===== src/rtl/chunk_serial_adder.sv =====
// Multi-cycle add/subtract unit: adds two WIDTH-bit operands CHUNK bits per clock
// through a single carry register, with valid/ready handshakes on both sides.
module chunk_serial_adder #(
    parameter int unsigned WIDTH = 64,
    parameter int unsigned CHUNK = 16
) (
    input  logic             clk,
    input  logic             rst_n,
    input  logic             in_valid,
    output logic             in_ready,
    input  logic [WIDTH-1:0] a,
    input  logic [WIDTH-1:0] b,
    input  logic             cin,
    input  logic             sub,
    output logic             out_valid,
    input  logic             out_ready,
    output logic [WIDTH-1:0] sum,
    output logic             cout,
    output logic             ovf
);

    localparam int unsigned NCH = WIDTH / CHUNK;
    localparam int unsigned IW  = (NCH > 1) ? $clog2(NCH) : 1;
    localparam logic [IW-1:0] LastIdx = IW'(NCH - 1);

    if (WIDTH % CHUNK != 0) begin : g_bad_chunk
        $error("chunk_serial_adder: WIDTH must be a multiple of CHUNK");
    end

    typedef enum logic [1:0] {StIdle, StRun, StDone} state_e;

    state_e           state_q, state_d;
    logic [IW-1:0]    idx_q, idx_d;
    logic             carry_q, carry_d;
    logic [WIDTH-1:0] a_q, a_d;
    logic [WIDTH-1:0] b_q, b_d;     // holds ~b for subtraction
    logic [WIDTH-1:0] sum_q, sum_d;
    logic             cout_q, cout_d;
    logic             ovf_q, ovf_d;

    logic [CHUNK-1:0] a_chunk, b_chunk, s_chunk;
    logic             c_chunk;

    // One chunk-wide slice of the adder, selected by the chunk index.
    always_comb begin
        a_chunk = a_q[idx_q*CHUNK +: CHUNK];
        b_chunk = b_q[idx_q*CHUNK +: CHUNK];
        {c_chunk, s_chunk} = {1'b0, a_chunk} + {1'b0, b_chunk} + {{CHUNK{1'b0}}, carry_q};
    end

    // Next-state logic: accept in IDLE, one chunk per cycle in RUN, hold in DONE.
    always_comb begin
        state_d = state_q;
        idx_d   = idx_q;
        carry_d = carry_q;
        a_d     = a_q;
        b_d     = b_q;
        sum_d   = sum_q;
        cout_d  = cout_q;
        ovf_d   = ovf_q;
        unique case (state_q)
            StIdle: begin
                if (in_valid) begin
                    state_d = StRun;
                    a_d     = a;
                    b_d     = sub ? ~b : b;
                    carry_d = sub | cin;  // subtraction is a + ~b + 1
                    idx_d   = '0;
                end
            end
            StRun: begin
                sum_d[idx_q*CHUNK +: CHUNK] = s_chunk;
                carry_d = c_chunk;
                if (idx_q == LastIdx) begin
                    cout_d  = c_chunk;
                    // The last chunk carries the MSB, so s_chunk's top bit is sum[MSB].
                    ovf_d   = (a_q[WIDTH-1] == b_q[WIDTH-1]) &&
                              (s_chunk[CHUNK-1] != a_q[WIDTH-1]);
                    idx_d   = '0;
                    state_d = StDone;
                end else begin
                    idx_d = idx_q + 1'b1;
                end
            end
            StDone: begin
                if (out_ready) begin
                    state_d = StIdle;
                end
            end
            default: state_d = StIdle;
        endcase
    end

    // State and datapath registers; reset aborts any operation in flight.
    always_ff @(posedge clk or negedge rst_n) begin
        if (!rst_n) begin
            state_q <= StIdle;
            idx_q   <= '0;
            carry_q <= 1'b0;
            a_q     <= '0;
            b_q     <= '0;
            sum_q   <= '0;
            cout_q  <= 1'b0;
            ovf_q   <= 1'b0;
        end else begin
            state_q <= state_d;
            idx_q   <= idx_d;
            carry_q <= carry_d;
            a_q     <= a_d;
            b_q     <= b_d;
            sum_q   <= sum_d;
            cout_q  <= cout_d;
            ovf_q   <= ovf_d;
        end
    end

    assign in_ready  = (state_q == StIdle);
    assign out_valid = (state_q == StDone);
    assign sum       = sum_q;
    assign cout      = cout_q;
    assign ovf       = ovf_q;

endmodule

===== config.mk =====
export PLATFORM = asap7
export DESIGN_NAME = chunk_serial_adder
export DESIGN_NICKNAME = d
export VERILOG_FILES = /design/src/rtl/chunk_serial_adder.sv
export SDC_FILE = /design/constraint.sdc
export NUM_CORES = 1
export LEC_CHECK = 0
export ABC_AREA = 0
export BUFFER_PORTS_ARGS = -buffer_cell BUFx4_ASAP7_75t_R
export CAP_MARGIN = 10
export CORE_MARGIN = 1
export CORE_UTILIZATION = 45
export CORNER = TC
export DETAILED_ROUTE_END_ITERATION = 12
export MAX_ROUTING_LAYER = M5
export PLACE_DENSITY = 0.67
export SLEW_MARGIN = 10
export SYNTH_ARGS = -nofsm -noshare
export SYNTH_HDL_FRONTEND = slang
export SYNTH_SLANG_ARGS = --single-unit

===== constraint.sdc =====
# times in ps, capacitances in fF
create_clock -name clk -period 630 [get_ports clk]
set_input_delay 0 -clock clk [delete_from_list [all_inputs] [get_ports clk]]
set_output_delay 0 -clock clk [all_outputs]
set_load 2 [all_outputs]

==> results of run 1 <==
[sequential cells by signal, summed over array words and instances (netlist names)]
signal	count
a_q	64
b_q	64
carry_q	1
cout	1
idx_q	2
ovf	1
state_q	2
sum	64
[power by group]
group	switching (uW)	internal [uW]	total, uW
combinational	1100	1060	2160
sequential	145	661	806
clock	146	150	295
[worst reg2reg max path: cells and delay by family, from the launching register on]
family                 cells  stage delay (ps)
AOI/OAI and AO/OA          5              229
and+or+nand+nor            3              109
buffers and inverters      2               93
DFF                        1               89
[logic make-up after synthesis]
| kind of cell | Yosys count | share of synthesized area [%] |
|---|---|---|
| compound gates | 426 | 29.7 |
| xor+xnor | 81 | 7.21 |
| fa+ha+maj | 9 | 0.736 |
| buf+inv | 180 | 5.93 |
| flops | 199 | 41.8 |
| other cells | 1 | 0.0243 |
| simple gates | 295 | 14.6 |
[placed cells by master (no fill, tap or decap), types with 5 or more instances in the layout]
master and count:
OR2x2 7, OR4x1 10, AND3x1 9, BUFx3 9, AOI21x1 42, DFFASRHQNx1 199, BUFx10 21, OAI21x1 5
TIEHIx1 199, AO21x1 136, AND2x2 98, NAND2x1 90, INVx1 97, BUFx2 479, AO211x2 55, XOR2x2 37
AOI211x1 33, AO22x1 5, MAJx2 7, OA21x2 107, OA211x2 19, BUFx4 201, AOI22x1 9, NOR2x1 69
AO221x1 10, XNOR2x2 44
[stage by stage]
step	hold slack, ps	setup slack, ps	std cells	power, uW	utilization (%)
global placement	28.6	111	1669	2810	53.1
detailed placement	25.4	105	1669	2830	53.1
CTS	-41.0	105	2042	3230	60.9
floorplan	-21.2	82.7	1389	2460	-
global route	-0.644	77.2	2182	3370	63.6
finish	4.11	89.9	2182	3260	63.6
[area by class of cell]
type | count | area [sq um]
repair buffers | 696 | 57.8
clock buffers | 22 | 4.30
multi-input cells | 811 | 94.1
clock inverters | 10 | 1.44
inverters | 99 | 4.39
tie cells | 199 | 8.70
flip-flops and latches | 199 | 75.4
fillers | 1896 | 143
well taps | 146 | 4.26
[worst min path at each step]
stage,from,endpoint,slack (ps),depth (start not counted)
2_1_floorplan,rst_n,a_q[0],-21,0
3_3_place_gp,rst_n,sum[24],29,1
3_5_place_dp,rst_n,sum[41],25,1
4_1_cts,b[35],b_q[35],-41,3
5_1_grt,a[39],a_q[39],-0.6,6
6_report,a[17],a_q[17],4,6
[routing by layer]
| metal | global-route usage (%) | routed length (um) |
|---|---|---|
| M4 | 2.45 | 338 |
| M6 | - | 0 |
| M7 | - | 0 |
| M5 | 2.24 | 121 |
| M3 | 24.1 | 2470 |
| M2 | 25.0 | 1660 |
==> metrics.cfg, run 1 <==
[status]
status=complete, no violations

[power_and_ir_drop]
max-vdd-ir-drop_uv=5570
p_leak_uw=0.177
p_per_area_nw_per_um2=13000

[worst_setup_path]
path_cells=INVx3, BUFx10, AOI211x1, AO221x1, AO222x2, OR4x1, AO21x1, NAND3x1, AND5x1, AO221x1
cp_max_fo=73
rr_endpoint=ovf
worstPathRequired_ps=698
startpoint_type=flip-flop
critPathMaxStageDelay_ps=89
critPathLaunch=idx_q[0]
critPathMostFrequentCell=AO221x1
crit-reg2reg-launch=idx_q[0]
critical_path_class=reg -> reg
ff2ff_path_depth=10
crit_path_end_kind=flip-flop
crit_arrival_ps=608
critPathBufInv=2
cpMaxStageDelayCell=DFFASRHQNx1
crit_family=compound AO/OA/AOI/OAI gates
cp.depth=10
setup.worst_path.end=ovf
r2r_setup_slack_ps=90

[clock_network]
cts_root_buffer=BUFx4
ctsLongestPathBuffers=2
cts.htree.levels=4
clk_latency_ps=91
cts_buffers=17
cts_tree=done
cts_setup_buffers=0
numClockSinks=199
hold_buffers=341
cts.clk_slew.worst_paths_ps=20

[route]
drt_iter0_drc=429
via_per_inst=6.56
vias=14300
route.antenna.remaining_nets=0
wl_um=4580
drcViolationCount=0
drtPass1Iterations=4
wl_per_cell_um=2.10

[job]
max_cap_viol_count=0

[synthesis]
yosysTopAreaCell=DFFASRHQNx1
syn_area_per_cell_sq_um=0.151
yosysMostFrequentCell=DFFASRHQNx1
synth_common_cells=DFFASRHQNx1, AO21x1, OA21x2
synth_seq_cells=199
synth_top_area_share_pct=41.8
synth-async-reset-ratio_pct=100
postSynthCellCount=1191
yosysSeqAreaShare_pct=41.8
ys_types=40
yosys_most_used_dff=DFFASRHQNx1
post_synth_main_area_contributors=DFFASRHQNx1, AO211x2, AO21x1, OA21x2, AND2x2
netlist_area_sq_um=180
yosys_warnings=1

[sta]
tns_ps=0
final-hold-violation-count=0
fin_crit_ps=540
fin_worst_skew_ps=7.41
slew_headroom_pct=10.1
min_period_over_period_pct=85.7
tightest_slew_ps=288
max_freq_ghz=1.85
drv_slew=0
setup_viol=0
rsz0062_at_grt=false

[hold_path]
hp-class=in -> reg

[layout]
final_nets=2159
diodes=0
design_area_sq_um=250
area_growth_pct=38.9
drive_above_1_share_pct=54.5

[floorplan]
fp.dieW_um=22.0
std_cell_rows=73
die_h_um=22.0
initial_core_util_pct=45.8
coreArea_sq_um=394
die_area_sq_um=485
pin_count=202

[place]
dpl_cell_area_sq_um=209
gp_congestion=0.654
place_hpwl_um=3210
io_buffers=201

[grt]
grt_usage_pct=14.4
grt_max_degree=162
grt_pass1_vias=13000
grt_overflow=0
grt_pass1_wl_um=6800

(Power assumes the default switching activity.)
==> run 2, diff against run 1 <==
Settings changed: GPL_ROUTABILITY_DRIVEN set to 0, PLACE_DENSITY 0.67 to not set, PLACE_DENSITY_LB_ADDON set to 0.25.
==> run 2 against run 1 <==
Clock power down 2%. Largest cell class unchanged. Worst setup slack worse by 26 ps. Utilization down 0.36 points. Sequential share of layout area up 0.17 points. Non-clock buffer count down 14. Sequential power up 1%. Fmax down 4.5%.
==> metrics.cfg, run 2 (same netlist as run 1, synthesis figures left out) <==
[worst_setup_path]
crit_path_end_kind=flip-flop
cp.depth=10
crit_arrival_ps=634
ff2ff_path_depth=10
critPathBufInv=2
cpMaxStageDelayCell=DFFASRHQNx1
cp_max_fo=78
startpoint_type=flip-flop
crit-reg2reg-launch=idx_q[0]
critPathMaxStageDelay_ps=108
critPathLaunch=idx_q[0]
worstPathRequired_ps=698
critical_path_class=reg -> reg
critPathMostFrequentCell=AO21x1
crit_family=compound AO/OA/AOI/OAI gates
path_cells=INVx3, BUFx10, AOI211x1, OR4x1, AO21x1, AO21x1, AO21x1, AO221x1, XOR2x2, OA21x2

[floorplan]
initial_core_util_pct=45.8
die_h_um=22.0
std_cell_rows=73
fp.dieW_um=22.0
pin_count=202
coreArea_sq_um=394
die_area_sq_um=485

[clock_network]
cts.clk_slew.worst_paths_ps=20
ctsLongestPathBuffers=2
cts_setup_buffers=0
numClockSinks=199
cts_tree=done
cts_root_buffer=BUFx4
cts.htree.levels=4
ctsResizeCount=0
clk_latency_ps=90
cts_buffers=17

[route]
wl_m3_um=2510
wl_per_cell_um=2.13
wl_um=4630
vias=14200
route.antenna.remaining_nets=0
top_layer_used=M5
drtPass1Iterations=4
via_per_inst=6.55
m2_length_um=1630
drt_iter0_drc=425
drcViolationCount=0
m4WireLength_um=347

[grt]
grt_pass1_wl_um=6760
grt_max_degree=95
grt_overflow=0
grt_pass1_vias=12700
grt_usage_pct=14.4

[job]
max_cap_viol_count=0

[sta]
final-hold-violation-count=0
rsz0062_at_grt=false
fin_worst_skew_ps=7.78
drv_slew=0
tns_ps=0
tightest_slew_ps=232
min_period_over_period_pct=89.8
setup_slack_ps=64.3
setup_viol=0
fin_crit_ps=566
max_freq_ghz=1.77
slew_headroom_pct=27.6

[place]
pre_cts_slack_ps=84.1
place_hpwl_um=3230
dpl_cell_area_sq_um=209
place_inst=1671
io_buffers=201

[power_and_ir_drop]
p_leak_uw=0.175
max-vdd-ir-drop_uv=4700
p_per_area_nw_per_um2=13100

[layout]
area_growth_pct=38.1
final_common_cell=BUFx2
design_area_sq_um=249
final_cells=2167
drive_above_1_share_pct=54.1
final_nets=2145
mostFrequentLayoutCells=BUFx2, BUFx4, DFFASRHQNx1, TIEHIx1, AO21x1
fillers=1978
diodes=0

[status]
status=complete, no violations

[hold_path]
min_from=a[7]
hp-class=in -> reg
holdPathStages=6

## run 2: cell count changes in the layout (fill, tap and decap cells not counted), sizes merged
cell     before  now
BUF         718  705
CKINVDC       2    1
INV         107  106
## run 2: where the power goes
part / leakage [uW] / internal, uW / switching (uW)
clock network: 0.00736 / 149 / 139
registers: 0.0361 / 661 / 156
logic: 0.132 / 1060 / 1090
total: 0.175 / 1870 / 1390
## run 2: final timing paths
| path | slack (ps) | end |
|---|---|---|
| worst max-delay path | 64 | sum[29] |
| worst min-delay path | 5 | a_q[7] |
| worst max register to register | 64 | sum[29] |
| worst min register to register | 66 | b_q[21] |
| max in group asynchronous | 507 | a_q[56] |
| min in group asynchronous | 10 | sum[40] |
## run 2: repair_timing
action / in CTS / in global routing
hold buffers: 341 / 122
endpoints found under the hold margin: 201 / 84
endpoints found under the setup margin: 0 / 0
## run 2: per-stage QoR
| stage | total power, uW | hold slack, ps | utilization, % |
|---|---|---|---|
| global route | 3360 | 1.31 | 63.2 |
| global placement | 2820 | 20.9 | 53.1 |
| detailed placement | 2840 | 21.4 | 53.1 |
| floorplan | 2460 | -21.2 | - |
| finish | 3260 | 5.38 | 63.2 |
| CTS | 3230 | -39.2 | 60.8 |
## run 2: tightest hold or removal path, delay by kind of cell
kind / cells / cell delay (ps)
buffers and inverters: 5 / 91
AOI/OAI and AO/OA: 1 / 19
## run 2: routing by layer
layer  up-vias  track usage (%)
M1        5470                -
M2        7764             24.6
M3         823             24.2
M4         129             2.31
M5           0             2.32
M6           0                -
M7           -                -
## run 2: layout make-up
| type | instances | area, sq um | share of cell area [%] |
|---|---|---|---|
| repair buffers | 682 | 56.7 | 22.8 |
| inverters | 99 | 4.39 | 1.76 |
| flip-flops and latches | 199 | 75.4 | 30.3 |
| tie cells | 199 | 8.70 | 3.50 |
| clock inverters | 8 | 0.933 | 0.375 |
| clock buffers | 23 | 4.40 | 1.77 |
| well taps | 146 | 4.26 | 1.71 |
| multi-input cells | 811 | 94.1 | 37.8 |
